[src/rtl/raster_sched_pkg.sv]
// Shared definitions for the triangle raster scheduler: field widths,
// packet length, FSM state encoding and the triangle record layout.
package raster_sched_pkg;

    localparam int X_W       = 7;
    localparam int Y_W       = 6;
    localparam int COL_W     = 6;
    localparam int TRI_BYTES = 7;
    localparam int CNT_W     = 3;
    localparam int BYTE_W    = 8;

    // Byte positions inside a triangle packet
    localparam logic [CNT_W-1:0] IDX_V0_X = 3'd0;
    localparam logic [CNT_W-1:0] IDX_V0_Y = 3'd1;
    localparam logic [CNT_W-1:0] IDX_V1_X = 3'd2;
    localparam logic [CNT_W-1:0] IDX_V1_Y = 3'd3;
    localparam logic [CNT_W-1:0] IDX_V2_X = 3'd4;
    localparam logic [CNT_W-1:0] IDX_V2_Y = 3'd5;
    localparam logic [CNT_W-1:0] IDX_COL  = 3'd6;

    typedef enum logic {
        ST_LOAD = 1'b0,
        ST_FULL = 1'b1
    } state_t;

    typedef struct packed {
        logic [X_W-1:0]   v0_x;
        logic [Y_W-1:0]   v0_y;
        logic [X_W-1:0]   v1_x;
        logic [Y_W-1:0]   v1_y;
        logic [X_W-1:0]   v2_x;
        logic [Y_W-1:0]   v2_y;
        logic [COL_W-1:0] colour;
    } tri_t;

    // True for the byte positions that carry an X coordinate
    function automatic logic is_x_byte(input logic [CNT_W-1:0] idx);
        return (idx == IDX_V0_X) || (idx == IDX_V1_X) || (idx == IDX_V2_X);
    endfunction

endpackage

[src/rtl/raster_sched_tri_regs.sv]
// Shadow/active triangle register pair. Bytes land in the shadow set one
// field at a time; a swap copies the whole shadow set to the active set,
// which is what the raster core sees.
module tri_regs
    import raster_sched_pkg::*;
(
    input  logic              clk,
    input  logic              rst,
    input  logic              wr_en,
    input  logic [CNT_W-1:0]  wr_idx,
    input  logic [BYTE_W-1:0] wr_data,
    input  logic              swap,
    output logic [X_W-1:0]    v0_x,
    output logic [X_W-1:0]    v1_x,
    output logic [X_W-1:0]    v2_x,
    output logic [Y_W-1:0]    v0_y,
    output logic [Y_W-1:0]    v1_y,
    output logic [Y_W-1:0]    v2_y,
    output logic [COL_W-1:0]  colour
);

    tri_t shadow;
    tri_t active;

    // X fields take the low 7 bits, Y and colour the low 6; the rest is dropped
    logic [X_W-1:0] x_field;
    logic [Y_W-1:0] y_field;
    logic           unused_top_bit;

    assign x_field        = wr_data[X_W-1:0];
    assign y_field        = wr_data[Y_W-1:0];
    assign unused_top_bit = wr_data[BYTE_W-1];

    // Steer an accepted byte into its shadow field
    always_ff @(posedge clk) begin
        if (rst) begin
            shadow <= '0;
        end else if (wr_en) begin
            case (wr_idx)
                IDX_V0_X: shadow.v0_x   <= x_field;
                IDX_V0_Y: shadow.v0_y   <= y_field;
                IDX_V1_X: shadow.v1_x   <= x_field;
                IDX_V1_Y: shadow.v1_y   <= y_field;
                IDX_V2_X: shadow.v2_x   <= x_field;
                IDX_V2_Y: shadow.v2_y   <= y_field;
                IDX_COL:  shadow.colour <= y_field;
                default:  ;
            endcase
        end
    end

    // Publish the complete shadow triangle to the raster core on swap
    always_ff @(posedge clk) begin
        if (rst) begin
            active <= '0;
        end else if (swap) begin
            active <= shadow;
        end
    end

    assign v0_x   = active.v0_x;
    assign v0_y   = active.v0_y;
    assign v1_x   = active.v1_x;
    assign v1_y   = active.v1_y;
    assign v2_x   = active.v2_x;
    assign v2_y   = active.v2_y;
    assign colour = active.colour;

endmodule

[src/rtl/raster_sched.sv]
// Triangle raster scheduler. Collects 7-byte triangle packets into a shadow
// register while the current triangle is displayed, then swaps the new one
// in at the start of vertical blanking so the raster core never sees a
// half-updated triangle.
module raster_sched
    import raster_sched_pkg::*;
(
    input  logic             clk,
    input  logic             rst,
    input  logic             in_valid,
    input  logic [7:0]       in_data,
    output logic             in_ready,
    input  logic             frame_start,
    input  logic             clear,
    input  logic             rasterize,
    output logic [X_W-1:0]   v0_x,
    output logic [X_W-1:0]   v1_x,
    output logic [X_W-1:0]   v2_x,
    output logic [Y_W-1:0]   v0_y,
    output logic [Y_W-1:0]   v1_y,
    output logic [Y_W-1:0]   v2_y,
    output logic [COL_W-1:0] colour,
    output logic             pixel_on,
    output logic             pending
);

    localparam logic [CNT_W-1:0] LAST_IDX = CNT_W'(TRI_BYTES - 1);

    state_t           state;
    logic [CNT_W-1:0] byte_cnt;
    logic             active_valid;

    // A byte offered alongside clear is dropped; clear also blocks the swap.
    // in_ready is a register, so neither term depends combinationally on in_valid
    // reaching in_ready.
    logic xfer;
    logic swap;

    assign xfer = in_valid && in_ready && !clear;
    assign swap = frame_start && (state == ST_FULL) && !clear;

    // Packet FSM: count bytes in LOAD, wait for frame_start in FULL
    always_ff @(posedge clk) begin
        if (rst) begin
            state        <= ST_LOAD;
            byte_cnt     <= '0;
            active_valid <= 1'b0;
            in_ready     <= 1'b1;
            pending      <= 1'b0;
        end else if (clear) begin
            state        <= ST_LOAD;
            byte_cnt     <= '0;
            active_valid <= 1'b0;
            in_ready     <= 1'b1;
            pending      <= 1'b0;
        end else begin
            case (state)
                ST_LOAD: begin
                    // frame_start is ignored here, even on the final byte
                    if (xfer) begin
                        if (byte_cnt == LAST_IDX) begin
                            byte_cnt <= '0;
                            state    <= ST_FULL;
                            in_ready <= 1'b0;
                            pending  <= 1'b1;
                        end else begin
                            byte_cnt <= byte_cnt + 1'b1;
                        end
                    end
                end
                ST_FULL: begin
                    if (swap) begin
                        state        <= ST_LOAD;
                        active_valid <= 1'b1;
                        in_ready     <= 1'b1;
                        pending      <= 1'b0;
                    end
                end
                default: begin
                    state    <= ST_LOAD;
                    byte_cnt <= '0;
                    in_ready <= 1'b1;
                    pending  <= 1'b0;
                end
            endcase
        end
    end

    tri_regs u_tri_regs (
        .clk     (clk),
        .rst     (rst),
        .wr_en   (xfer),
        .wr_idx  (byte_cnt),
        .wr_data (in_data),
        .swap    (swap),
        .v0_x    (v0_x),
        .v1_x    (v1_x),
        .v2_x    (v2_x),
        .v0_y    (v0_y),
        .v1_y    (v1_y),
        .v2_y    (v2_y),
        .colour  (colour)
    );

    assign pixel_on = rasterize && active_valid;

endmodule

[config.mk]
export PLATFORM = asap7
export DESIGN_NAME = raster_sched
export DESIGN_NICKNAME = d
export VERILOG_FILES = /design/src/rtl/raster_sched_pkg.sv /design/src/rtl/raster_sched_tri_regs.sv /design/src/rtl/raster_sched.sv
export SDC_FILE = /design/constraint.sdc
export NUM_CORES = 1
export LEC_CHECK = 0
export BUFFER_PORTS_ARGS = -buffer_cell BUFx4_ASAP7_75t_R
export CAP_MARGIN = 10
export CORE_AREA = 2.5 2.5 17.1 10.1
export CORNER = TC
export CTS_BUF_LIST = BUFx2_ASAP7_75t_R
export CTS_CLUSTER_SIZE = 8
export DETAILED_ROUTE_END_ITERATION = 16
export DIE_AREA = 0 0 19.6 12.6
export PLACE_DENSITY = 0.81
export SLEW_MARGIN = 0
export SYNTH_ARGS = -nofsm -noshare
export SYNTH_HDL_FRONTEND = slang
export SYNTH_SLANG_ARGS = --single-unit
export TNS_END_PERCENT = 100
[constraint.sdc]
# times in ps, capacitances in fF
create_clock -name clk -period 230 [get_ports clk]
set_clock_uncertainty 5 [all_clocks]
set_input_delay 46 -clock clk [delete_from_list [all_inputs] [get_ports clk]]
set_output_delay 46 -clock clk [all_outputs]
set_load 0.5 [all_outputs]
* Yosys cells after proc, flatten, opt, wreduce, memory -nomap -nowiden
Cells that the tools add are included.
** Cells by class
- Add/subtract/negate cells :: 1
- Equal/unequal tests :: 9
- Mux-type cells :: 13
- Bitwise operators :: 1
- Reduce and logical (&&, ||, !) cells :: 18
** Operators by type and width (count)
- $reduce_and A2 Y1 :: 9
- $eq A3 B3 Y1 const B :: 3
- $mux W1 :: 9
- $eq A3 B2 Y1 const B :: 2
- $pmux W1 S2 :: 3
- $logic_and A1 B1 Y1 :: 5
- $ne A2 B1 Y1 const B :: 2
- $add A3 B1 Y3 const B :: 1
- $eq A3 B1 Y1 const B :: 1
- $logic_not A3 Y1 :: 1
- $mux W3 :: 1
- $reduce_and A3 Y1 :: 1
- $ne A2 B2 Y1 const B :: 1
- $reduce_or A2 Y1 :: 1
- $logic_not A1 Y1 :: 1
- $not A1 Y1 :: 1
** Word-level totals
- Flip-flop bits (word level) :: 97
- Input port bits :: 14
- Output and inout port bits :: 48

* Logic depth before layout (Yosys ltp)
Gate-level depths: netlist (run 1).
- Depth in word-level cells :: 4
- Mapped depth :: 7
- Mapped depth without buffers :: 4

* Modules after synthesis
A second synthesis (run 1) with hierarchy kept.
** Second synthesis, totals
- Cells, all modules :: 413
- Area, all modules :: 56.498 um2
** Modules (own cells, without submodules)
- tri_regs :: times used 1, cells an instance 372, area an instance 51.672 um2, sequential area each 26.244 um2
- raster_sched :: times used 1, cells an instance 41, area an instance 4.826 um2, sequential area each 2.041 um2

* Least setup slack after synthesis (run 1)
Ideal clock, no wire load.
- Path kind :: register to register
- Start point :: register byte_cnt[0]
- End point :: register u_tri_regs.shadow[10] in the netlist's numbering
- Arrival time :: 232.3 ps
- Data required time :: 204.9 ps
- Setup slack :: -27.5 ps
- Stages on the path, launching flop included :: 6
- Path through :: DFFHQNx1 -> OR2x2 -> OR5x1 -> BUFx2 -> NAND2x1 -> OA211x2
** Between the ends
- Longest elaborated chain between the ends :: 2
** Ends and longest elaborated chain
- from (decl) :: line raster_sched.sv:30 : logic [CNT_W-1:0] byte_cnt;
- from (signal assigned) :: line raster_sched.sv:67 : byte_cnt <= byte_cnt + 1'b1;
- $eq A3 B3 Y1 :: line raster_sched_tri_regs.sv:39 : case (wr_idx)
- $reduce_and A2 Y1 (no source line)
- to (decl) :: line raster_sched_tri_regs.sv:22 : tri_t shadow;
No other way between the ends.
A chain may end at the register's enable or synchronous reset.

* Worst setup path in the final report (run 1)
- Start point :: register in_ready
- End point :: register u_tri_regs.shadow[11] in the netlist's numbering
** Between the ends
- Longest elaborated chain between the ends :: 3
** Ends and longest elaborated chain
- from (decl) :: line raster_sched.sv:12 : output logic in_ready,
- from (signal assigned) :: line raster_sched.sv:48 : in_ready <= 1'b1;
- from (signal assigned) :: line raster_sched.sv:54 : in_ready <= 1'b1;
- from (signal assigned) :: line raster_sched.sv:64 : in_ready <= 1'b0;
- $logic_and A1 B1 Y1 (2 in series) :: line raster_sched.sv:39 : assign xfer = in_valid && in_ready && !clear;
- $reduce_and A2 Y1 (no source line)
No other way between the ends.

==> results of run 1 <==
## state kept, by name (all words and copies together) (netlist names)
signal,count
state,1
u_tri_regs.v1_x,7
in_ready,1
byte_cnt,3
u_tri_regs.colour,6
u_tri_regs.v0_y,6
u_tri_regs.v1_y,6
u_tri_regs.shadow,45
active_valid,1
u_tri_regs.v2_y,6
u_tri_regs.v2_x,7
u_tri_regs.v0_x,7
pending,1
## cells by family (layout without fill, tap and decap cells)
logic type / after synthesis / after routing / synth area share (%)
AOI/OAI and AO/OA: 113 / 113 / 22.8
and+or+nand+nor: 101 / 101 / 16.2
xor gates and xnor gates: 1 / 1 / 0.289
DFF: 97 / 97 / 50.9
buffers and inverters: 99 / 185 / 9.78
## routing by layer
metal  vias up  GRT usage, %
M1        1531             -
M2        2070          12.0
M3         250          9.77
M7           -             0
M6           0             0
M5           0          1.60
M4          45          3.22
## per-stage QoR
stage	hold WS, ps	cells	power [W]	area, µm²	util, %
after detailed placement	62.9	518	0.000559	63.7	60.2
after floorplan	56.4	411	0.000546	56.1	-
after global routing	-0.00771	551	0.000780	67.2	63.4
after global placement	62.9	518	0.000558	63.7	60.2
final	6.87	551	0.000763	67.2	63.4
after CTS	2.52	538	0.000764	65.7	62.0
## final cells by class
class,instances,area share (%)
timing repair buffer,99,16.1
inverter,70,4.60
clock inverter,7,0.846
multi-input combinational,215,33.0
clock buffer,9,0.977
tap,54,2.34
sequential,97,42.1
## worst max path at each step
stage,from,to,cells past startpoint
6_report,in_ready,u_tri_regs.shadow[11],6
5_1_grt,byte_cnt[1],u_tri_regs.shadow[44],6
4_1_cts,byte_cnt[1],u_tri_regs.shadow[38],6
3_5_place_dp,in_valid,in_ready,6
3_3_place_gp,in_valid,in_ready,6
2_1_floorplan,byte_cnt[1],u_tri_regs.shadow[5],7
## power breakdown
part | internal [W] | total (W) | switching (W) | leakage, nW
registers | 0.000498 | 0.000501 | 0.00000285 | 21.2
clock network | 0.0000539 | 0.000227 | 0.000173 | 1.25
logic | 0.0000153 | 0.0000348 | 0.0000195 | 55.4
total | 0.000567 | 0.000763 | 0.000195 | 77.9
## worst register-to-register path, stage delays in order, from the launching register on
cell and delay [ps]:
DFFHQNx1 63, BUFx3 25, OR2x2 27, OR5x1 47, BUFx6f 27, NAND2x1 11, OA211x2 28
## synthesized netlist by cell type
| master | instances | area share [%] |
|---|---|---|
| OR3x1 | 1 | 0.16 |
| BUFx4f | 2 | 0.42 |
| BUFx3 | 2 | 0.31 |
| AND2x2 | 3 | 0.47 |
| NOR2x1 | 3 | 0.47 |
| INVx1 | 70 | 5.5 |
| BUFx2 | 23 | 3.0 |
| OR4x1 | 3 | 0.55 |
| OA211x2 | 93 | 20 |
| DFFHQNx1 | 97 | 51 |
| AO21x1 | 16 | 2.5 |
| XNOR2x2 | 1 | 0.29 |
| BUFx6f | 2 | 0.52 |
| OAI21x1 | 1 | 0.21 |
| OR2x2 | 2 | 0.31 |
| AND3x1 | 3 | 0.47 |
| AND4x1 | 2 | 0.37 |
| NAND2x1 | 80 | 13 |
| OR5x1 | 4 | 0.84 |
| OA21x2 | 3 | 0.55 |
## repair_timing
action | CTS | global route
resized for setup | 9 | 21
hold buffers | 0 | 1
endpoints found under the setup margin | 47 | 84
setup buffers | 2 | 12
endpoints found under the hold margin | 0 | 3
gates cloned | 2 | 0
pin swaps | 8 | 2
==> results.py, run 1 <==
metrics = {
    "outcome": {
        "status": "finished with violations",
        "violations": "negative setup slack",
    },
    "placement": {
        "gp_congestion": 0.532,
        "dp_slack_ps": -14.3,
        "place_hpwl_um": 792,
        "port_buffers": 60,
    },
    "setup_path": {
        "arrival_ps": 297,
        "crit_path_end_kind": "flop",
        "path_class": "reg -> reg",
        "crit_chain": "BUFx3 -> OR2x2 -> OR5x1 -> BUFx6f -> NAND2x1 -> OA211x2",
        "critPathBufInv": 2,
        "startpoint_type": "flop",
        "critical_path.top_delay_family": "simple AND/OR/NAND/NOR gates",
        "worstPathMaxFanout": 6,
        "required_ps": 282,
        "reg2reg_depth": 6,
        "worst-r2r-setup-slack_ps": -15,
        "max_stage_delay_ps": 63,
        "crit_slowest_cell": "DFFHQNx1",
        "r2r_end": "u_tri_regs.shadow[11]",
        "r2r-start": "in_ready",
    },
    "global_route": {
        "grtUsageTotal_pct": 5.42,
        "grt_pass1_vias": 3479,
        "grt_pass1_wl_mm": 1.74,
        "grt_max_degree": 91,
        "grt-ovfl-total": 0,
    },
    "cells_and_area": {
        "final_nets": 506,
        "final_cell_mix": "DFFHQNx1 (97), OA211x2 (93), NAND2x1 (75)",
        "antenna_cells": 0,
        "n_fill_cell": 540,
        "layout-drive-gt1-share_pct": 45.7,
        "seq_area_um2": 28.3,
        "layout_commonest_cell": "DFFHQNx1",
        "multi_input_area_um2": 22.2,
        "area_delta_synth_final_pct": 20.9,
    },
    "routing": {
        "route.vias.total": 3896,
        "antenna_left": 0,
        "drt_iter0_drc": 80,
        "drtPass1Iterations": 4,
        "routed-wl-m3_um": 501,
        "dr_wl_m4_um": 146,
        "routedWlPerCell_um": 2.04,
        "highest_layer": "M5",
        "wirelength_mm": 1.12,
        "drc_errors": 0,
        "viasPerCell": 7.07,
        "wl_m2_um": 437,
    },
    "job": {
        "max_cap_viol_count": 0,
    },
    "floorplan": {
        "coreArea_um2": 106,
        "die-height_um": 12.6,
        "start_util_pct": 52.5,
        "row_count": 27,
        "pin_count": 62,
        "die_w_um": 19.6,
        "dieArea_um2": 247,
    },
    "synthesis": {
        "synth_fp_nets": 425,
        "yosysUniqueCellTypes": 20,
        "synthCells": 411,
        "synth_area_um2": 55.6,
        "ys_ff_latch": 97,
        "ys_seq_area_share_pct": 50.9,
        "yosys_warnings": 1,
        "syn_avg_cell_area_um2": 0.135,
    },
    "cts": {
        "root_buffer": "BUFx2",
        "clock_sinks": 97,
        "clk_pin_slew_worst_paths_ps": 50,
        "clockBufferDepth": 2,
        "htreeDepth": 3,
        "cts_buffers": 9,
        "cts_tree": "built",
        "clk_latency_ps": 71,
    },
    "hold_path": {
        "hp-start": "in_data[5]",
        "worstHoldPathType": "in -> reg",
        "min_path_cells": 2,
        "hold_end": "u_tri_regs.shadow[17]",
    },
    "timing": {
        "finalHoldViolCount": 0,
        "slew-limit-headroom_pct": 64.5,
        "rsz0062_at_grt": "yes",
        "period_needed_ps": 245,
        "finalMaxSlewViolations": 0,
        "tns_ps": -417,
        "period_share_pct": 106,
        "worst_slew_pin_slew_ps": 114,
        "setup_viol": 43,
        "setup_slack_ps": -14.7,
        "max_freq_mhz": 4090,
    },
    "power": {
        "p_leak_nw": 77.9,
        "power_density_mw_per_mm2": 11400,
        "ir_drop_v": 0.00395,
    },
}
Power figures use the tool's default switching activity.
==> run 2: changes to the inputs <==
--- a/config.mk
+++ b/config.mk
@@ -7,13 +7,14 @@
 export LEC_CHECK = 0
 export BUFFER_PORTS_ARGS = -buffer_cell BUFx4_ASAP7_75t_R
 export CAP_MARGIN = 10
-export CORE_AREA = 2.5 2.5 17.1 10.1
+export CORE_AREA = 2.5 2.5 19.3 11.2
 export CORNER = TC
 export CTS_BUF_LIST = BUFx2_ASAP7_75t_R
 export CTS_CLUSTER_SIZE = 8
 export DETAILED_ROUTE_END_ITERATION = 16
-export DIE_AREA = 0 0 19.6 12.6
-export PLACE_DENSITY = 0.81
+export DIE_AREA = 0 0 21.8 13.7
+export PLACE_DENSITY = 0.65
+export SKIP_CTS_REPAIR_TIMING = 1
 export SLEW_MARGIN = 0
 export SYNTH_ARGS = -nofsm -noshare
 export SYNTH_HDL_FRONTEND = slang
==> run 2 against run 1 <==
Critical endpoint is now u_tri_regs.shadow[35]. Sequential power barely moved. Die area rose by 21%. Fmax rose by 1.5%. The flow still finishes with violations (negative setup slack). Clock power fell by 4%. Largest power group unchanged. Via count fell by 4.1%. First-iteration DRC count rose by 43%. Critical path depth did not move. Power fell by 0.85%. Routed wire length rose by 1.2%. Global-route usage fell by 1.0 points.
==> results.py, run 2 (synthesis gave the netlist of run 1 again) <==
metrics = {
    "cells_and_area": {
        "final_nets": 505,
        "instances_no_fill": 558,
        "layout_commonest_cell": "DFFHQNx1",
        "layout-drive-gt1-share_pct": 45.4,
        "multi_input_area_um2": 22.2,
        "seq_area_um2": 28.3,
        "antenna_cells": 0,
        "largest_reg_flops": 45,
        "postLayoutCoreUtil_pct": 47.8,
        "n_fill_cell": 698,
        "top_register": "u_tri_regs.shadow",
        "final_cell_mix": "DFFHQNx1 (97), OA211x2 (93), NAND2x1 (75)",
        "area_delta_synth_final_pct": 20.6,
    },
    "setup_path": {
        "critical_path.top_delay_family": "simple AND/OR/NAND/NOR gates",
        "crit_slowest_cell": "DFFHQNx1",
        "required_ps": 281,
        "critPathBufInv": 2,
        "worst-r2r-setup-slack_ps": -11,
        "path_class": "reg -> reg",
        "crit_path_end_kind": "flop",
        "crit_chain": "BUFx3 -> OR2x2 -> OR4x1 -> BUFx6f -> NAND2x1 -> OA211x2",
        "arrival_ps": 292,
        "max_stage_delay_ps": 61,
        "worstPathMaxFanout": 6,
        "startpoint_type": "flop",
    },
    "global_route": {
        "grt_max_degree": 91,
        "grt_pass1_wl_mm": 1.70,
        "grt-ovfl-total": 0,
        "grt_pass1_vias": 3247,
        "grtUsageTotal_pct": 4.42,
    },
    "timing": {
        "worst_slew_pin_slew_ps": 66.4,
        "slew-limit-headroom_pct": 79.2,
        "max_freq_mhz": 4150,
        "finalMaxSlewViolations": 0,
        "tns_ps": -203,
        "period_share_pct": 105,
        "setup_slack_ps": -11.0,
        "setup_viol": 33,
        "finalHoldViolCount": 0,
        "period_needed_ps": 241,
        "rsz0062_at_grt": "yes",
    },
    "placement": {
        "place_hpwl_um": 753,
        "port_buffers": 60,
        "gp_congestion": 0.518,
        "dp.cells": 528,
    },
    "outcome": {
        "violations": "negative setup slack",
        "status": "finished with violations",
    },
    "routing": {
        "viasPerCell": 6.70,
        "antenna_left": 0,
        "wirelength_mm": 1.14,
        "drc_errors": 0,
        "route.vias.total": 3738,
        "drt_iter0_drc": 114,
        "routedWlPerCell_um": 2.04,
        "drtPass1Iterations": 4,
    },
    "floorplan": {
        "die-height_um": 13.7,
        "pin_count": 62,
        "dieArea_um2": 299,
        "die_w_um": 21.8,
        "coreArea_um2": 140,
        "row_count": 31,
        "start_util_pct": 39.7,
    },
    "cts": {
        "clockBufferDepth": 2,
        "clock_sinks": 97,
        "root_buffer": "BUFx2",
        "clk_pin_slew_worst_paths_ps": 44,
        "htreeDepth": 3,
        "clk_latency_ps": 68,
        "cts_buffers": 9,
        "cts_tree": "built",
    },
    "power": {
        "power_density_mw_per_mm2": 11300,
        "p_leak_nw": 76.6,
        "power_w": 0.000756,
        "ir_drop_v": 0.00312,
    },
    "hold_path": {
        "worstHoldPathType": "in -> reg",
    },
    "job": {
        "max_cap_viol_count": 0,
    },
}
==> run 2: through the flow <==
step	setup WS (ps)	hold slack, ps	instance area [µm²]
after floorplan	-15.4	56.4	56.1
after global placement	-12.6	62.4	64.1
after detailed placement	-13.8	62.6	64.1
after CTS	-29.0	3.21	65.3
after global routing	-16.0	3.54	67.0
final	-11.0	8.61	67.0
==> run 2: worst paths after layout <==
check,start,endpoint,cells past startpoint
min,rst,in_ready,2
max,in_ready,u_tri_regs.shadow[35],6
min reg2reg,u_tri_regs.shadow[25],u_tri_regs.v1_x[0],2
max reg2reg,in_ready,u_tri_regs.shadow[35],6
==> run 2: per-layer routing <==
| metal | global-route usage, % | wire [µm] |
|---|---|---|
| M6 | 0 | 0 |
| M2 | 10.1 | 467 |
| M5 | 2.20 | 70 |
| M4 | 1.59 | 84 |
| M3 | 7.77 | 515 |
| M7 | 0 | 0 |
==> run 2: layout make-up <==
cell class / count / area share, %
clock inverter: 7 / 0.718
sequential: 97 / 42.2
timing repair buffer: 98 / 15.7
multi-input combinational: 215 / 33.1
clock buffer: 9 / 0.979
tap: 62 / 2.70
inverter: 70 / 4.63
==> run 2: worst reg2reg max path: cells and delay by family (launching register included) <==
family / cells / stage delay, ps
buffers and inverters: 2 / 53
AND/OR/NAND/NOR: 3 / 82
flip-flops: 1 / 61
AO/OA/AOI/OAI: 1 / 28
==> run 2: power by group <==
group	total, W	switching [W]	internal (W)	leakage [nW]
combinational	0.0000364	0.0000199	0.0000165	54.2
clock	0.000219	0.000168	0.0000507	1.10
sequential	0.000501	0.00000301	0.000498	21.2
total	0.000756	0.000191	0.000566	76.6
==> run 3: changes to the inputs <==
--- a/config.mk
+++ b/config.mk
@@ -7,12 +7,12 @@
 export LEC_CHECK = 0
 export BUFFER_PORTS_ARGS = -buffer_cell BUFx4_ASAP7_75t_R
 export CAP_MARGIN = 10
-export CORE_AREA = 2.5 2.5 19.3 11.2
+export CORE_AREA = 1 1 17.8 9.7
 export CORNER = TC
 export CTS_BUF_LIST = BUFx2_ASAP7_75t_R
 export CTS_CLUSTER_SIZE = 8
 export DETAILED_ROUTE_END_ITERATION = 16
-export DIE_AREA = 0 0 21.8 13.7
+export DIE_AREA = 0 0 18.8 10.7
 export PLACE_DENSITY = 0.65
 export SKIP_CTS_REPAIR_TIMING = 1
 export SLEW_MARGIN = 0
==> run 3 against run 2 <==
The run still ends with negative setup slack unresolved. Final cell count decreased by 2.3%. First-iteration DRC count decreased by 8.8%. Via count decreased by 1.1%. Worst hold slack improved by 1.5 ps. Design area decreased by 1.7%. Flip-flop and latch count unchanged. Largest cell class unchanged. Sequential share of layout area increased by 0.71 points. Die area decreased by 33%. Non-clock buffer count decreased by 10.
==> results.py, run 3 (synthesis gave the netlist of run 1 again) <==
metrics = {
    "cells_and_area": {
        "postLayoutCoreUtil_pct": 47.0,
        "final_cell_mix": "DFFHQNx1 (97), OA211x2 (93), NAND2x1 (74)",
        "antenna_cells": 0,
        "layout-drive-gt1-share_pct": 44.7,
        "top_register": "u_tri_regs.shadow",
        "area_delta_synth_final_pct": 18.6,
        "instances_no_fill": 545,
        "layout_commonest_cell": "DFFHQNx1",
        "largest_reg_flops": 45,
        "final_nets": 495,
    },
    "setup_path": {
        "crit_chain": "BUFx3 -> OR2x2 -> OR5x1 -> BUFx6f -> NAND2x1 -> OA211x2",
        "path_depth": 6,
        "r2r_end": "u_tri_regs.shadow[8]",
        "critPathBufInv": 2,
        "max_stage_delay_ps": 62,
        "crit_slowest_cell": "DFFHQNx1",
        "crit_path_end_kind": "flop",
        "arrival_ps": 295,
        "reg2reg_depth": 6,
        "path_class": "reg -> reg",
        "crit_end": "u_tri_regs.shadow[8]",
        "startpoint_type": "flop",
        "required_ps": 279,
        "r2r-start": "in_ready",
        "worstSetupStartpoint": "in_ready",
        "critical_path.top_delay_family": "simple AND/OR/NAND/NOR gates",
        "worstPathMaxFanout": 10,
        "worst-r2r-setup-slack_ps": -16,
    },
    "power": {
        "power_density_mw_per_mm2": 11200,
        "p_leak_nw": 74.6,
        "ir_drop_v": 0.00287,
    },
    "placement": {
        "gp_congestion": 0.525,
        "dp.cells": 526,
        "place_hpwl_um": 659,
        "port_buffers": 60,
    },
    "timing": {
        "worst_slew_pin_slew_ps": 70.9,
        "setup_slack_ps": -15.9,
        "max_freq_mhz": 4070,
        "setup_viol": 39,
        "rsz0062_at_grt": "yes",
        "slew-limit-headroom_pct": 77.8,
        "period_share_pct": 107,
        "finalMaxSlewViolations": 0,
        "period_needed_ps": 246,
        "finalHoldViolCount": 0,
    },
    "routing": {
        "drt_iter0_drc": 104,
        "viasPerCell": 6.78,
        "wirelength_mm": 1.00,
        "route.vias.total": 3696,
        "routedWlPerCell_um": 1.84,
        "drc_errors": 0,
        "antenna_left": 0,
        "drtPass1Iterations": 4,
    },
    "job": {
        "max_cap_viol_count": 0,
    },
    "floorplan": {
        "row_count": 31,
        "die_w_um": 18.8,
        "start_util_pct": 39.7,
        "dieArea_um2": 201,
        "pin_count": 62,
        "die-height_um": 10.7,
        "coreArea_um2": 140,
    },
    "outcome": {
        "violations": "negative setup slack",
        "status": "finished with violations",
    },
    "cts": {
        "clock_sinks": 97,
        "htreeDepth": 3,
        "clk_latency_ps": 67,
        "root_buffer": "BUFx2",
        "clk_pin_slew_worst_paths_ps": 41,
        "clockBufferDepth": 2,
        "cts_buffers": 9,
        "cts_tree": "built",
    },
    "global_route": {
        "grtUsageTotal_pct": 6.18,
        "grt_pass1_wl_mm": 1.57,
        "grt_max_degree": 91,
        "grt-ovfl-total": 0,
        "grt_pass1_vias": 3365,
    },
    "hold_path": {
        "worstHoldPathType": "in -> reg",
    },
}
-- run 3: worst reg2reg max path: cells and delay by family (launching register included) --
kind | cells | stage delay [ps]
flip-flops | 1 | 62
buffers and inverters | 2 | 53
AO/OA/AOI/OAI | 1 | 27
AND/OR/NAND/NOR | 3 | 86
-- run 3: where the power goes --
part | total (W) | leakage, nW | internal (W) | switching (W)
Sequential | 0.000501 | 21.2 | 0.000498 | 0.00000298
Clock | 0.000200 | 0.853 | 0.0000503 | 0.000149
Combinational | 0.0000346 | 52.5 | 0.0000151 | 0.0000195
Total | 0.000736 | 74.6 | 0.000564 | 0.000172
-- run 3: cell type report --
| class | count | area, µm² |
|---|---|---|
| Clock inverter | 2 | 0.117 |
| Fill cell | 727 | 74.2 |
| Sequential cell | 97 | 28.3 |
| Inverter | 70 | 3.13 |
| Clock buffer | 11 | 0.802 |
| Tap cell | 62 | 1.81 |
| Multi-Input combinational cell | 215 | 22.2 |
| Timing Repair Buffer | 88 | 9.51 |
-- run 3: worst min-delay path by stage --
stage | slack, ps | to | startpoint | cells after the start
2_1_floorplan | 56 | in_ready | rst | 1
3_3_place_gp | 63 | active_valid | active_valid | 2
3_5_place_dp | 63 | active_valid | active_valid | 2
4_1_cts | 7 | in_ready | rst | 2
5_1_grt | 3 | in_ready | rst | 2
6_report | 10 | u_tri_regs.shadow[31] | in_data[6] | 2
-- run 3: layer usage --
| layer | global-route usage (%) | wire length [µm] |
|---|---|---|
| M4 | 2.39 | 81 |
| M7 | 0 | 0 |
| M6 | 0 | 0 |
| M3 | 11.3 | 443 |
| M5 | 2.42 | 48 |
| M2 | 14.3 | 429 |
-- run 3: metrics by stage --
step / setup TNS (ps) / hold slack [ps] / area, µm² / power [W] / worst slack [ps]
6_report: -345 / 10.1 / 65.9 / 0.000736 / -15.9
5_1_grt: -561 / 2.58 / 65.9 / 0.000755 / -21.6
4_1_cts: -360 / 7.31 / 64.9 / 0.000739 / -25.6
3_5_place_dp: -452 / 62.6 / 64.0 / 0.000558 / -12.6
3_3_place_gp: -395 / 62.6 / 64.0 / 0.000558 / -9.87
2_1_floorplan: -145 / 56.4 / 56.1 / 0.000546 / -15.4
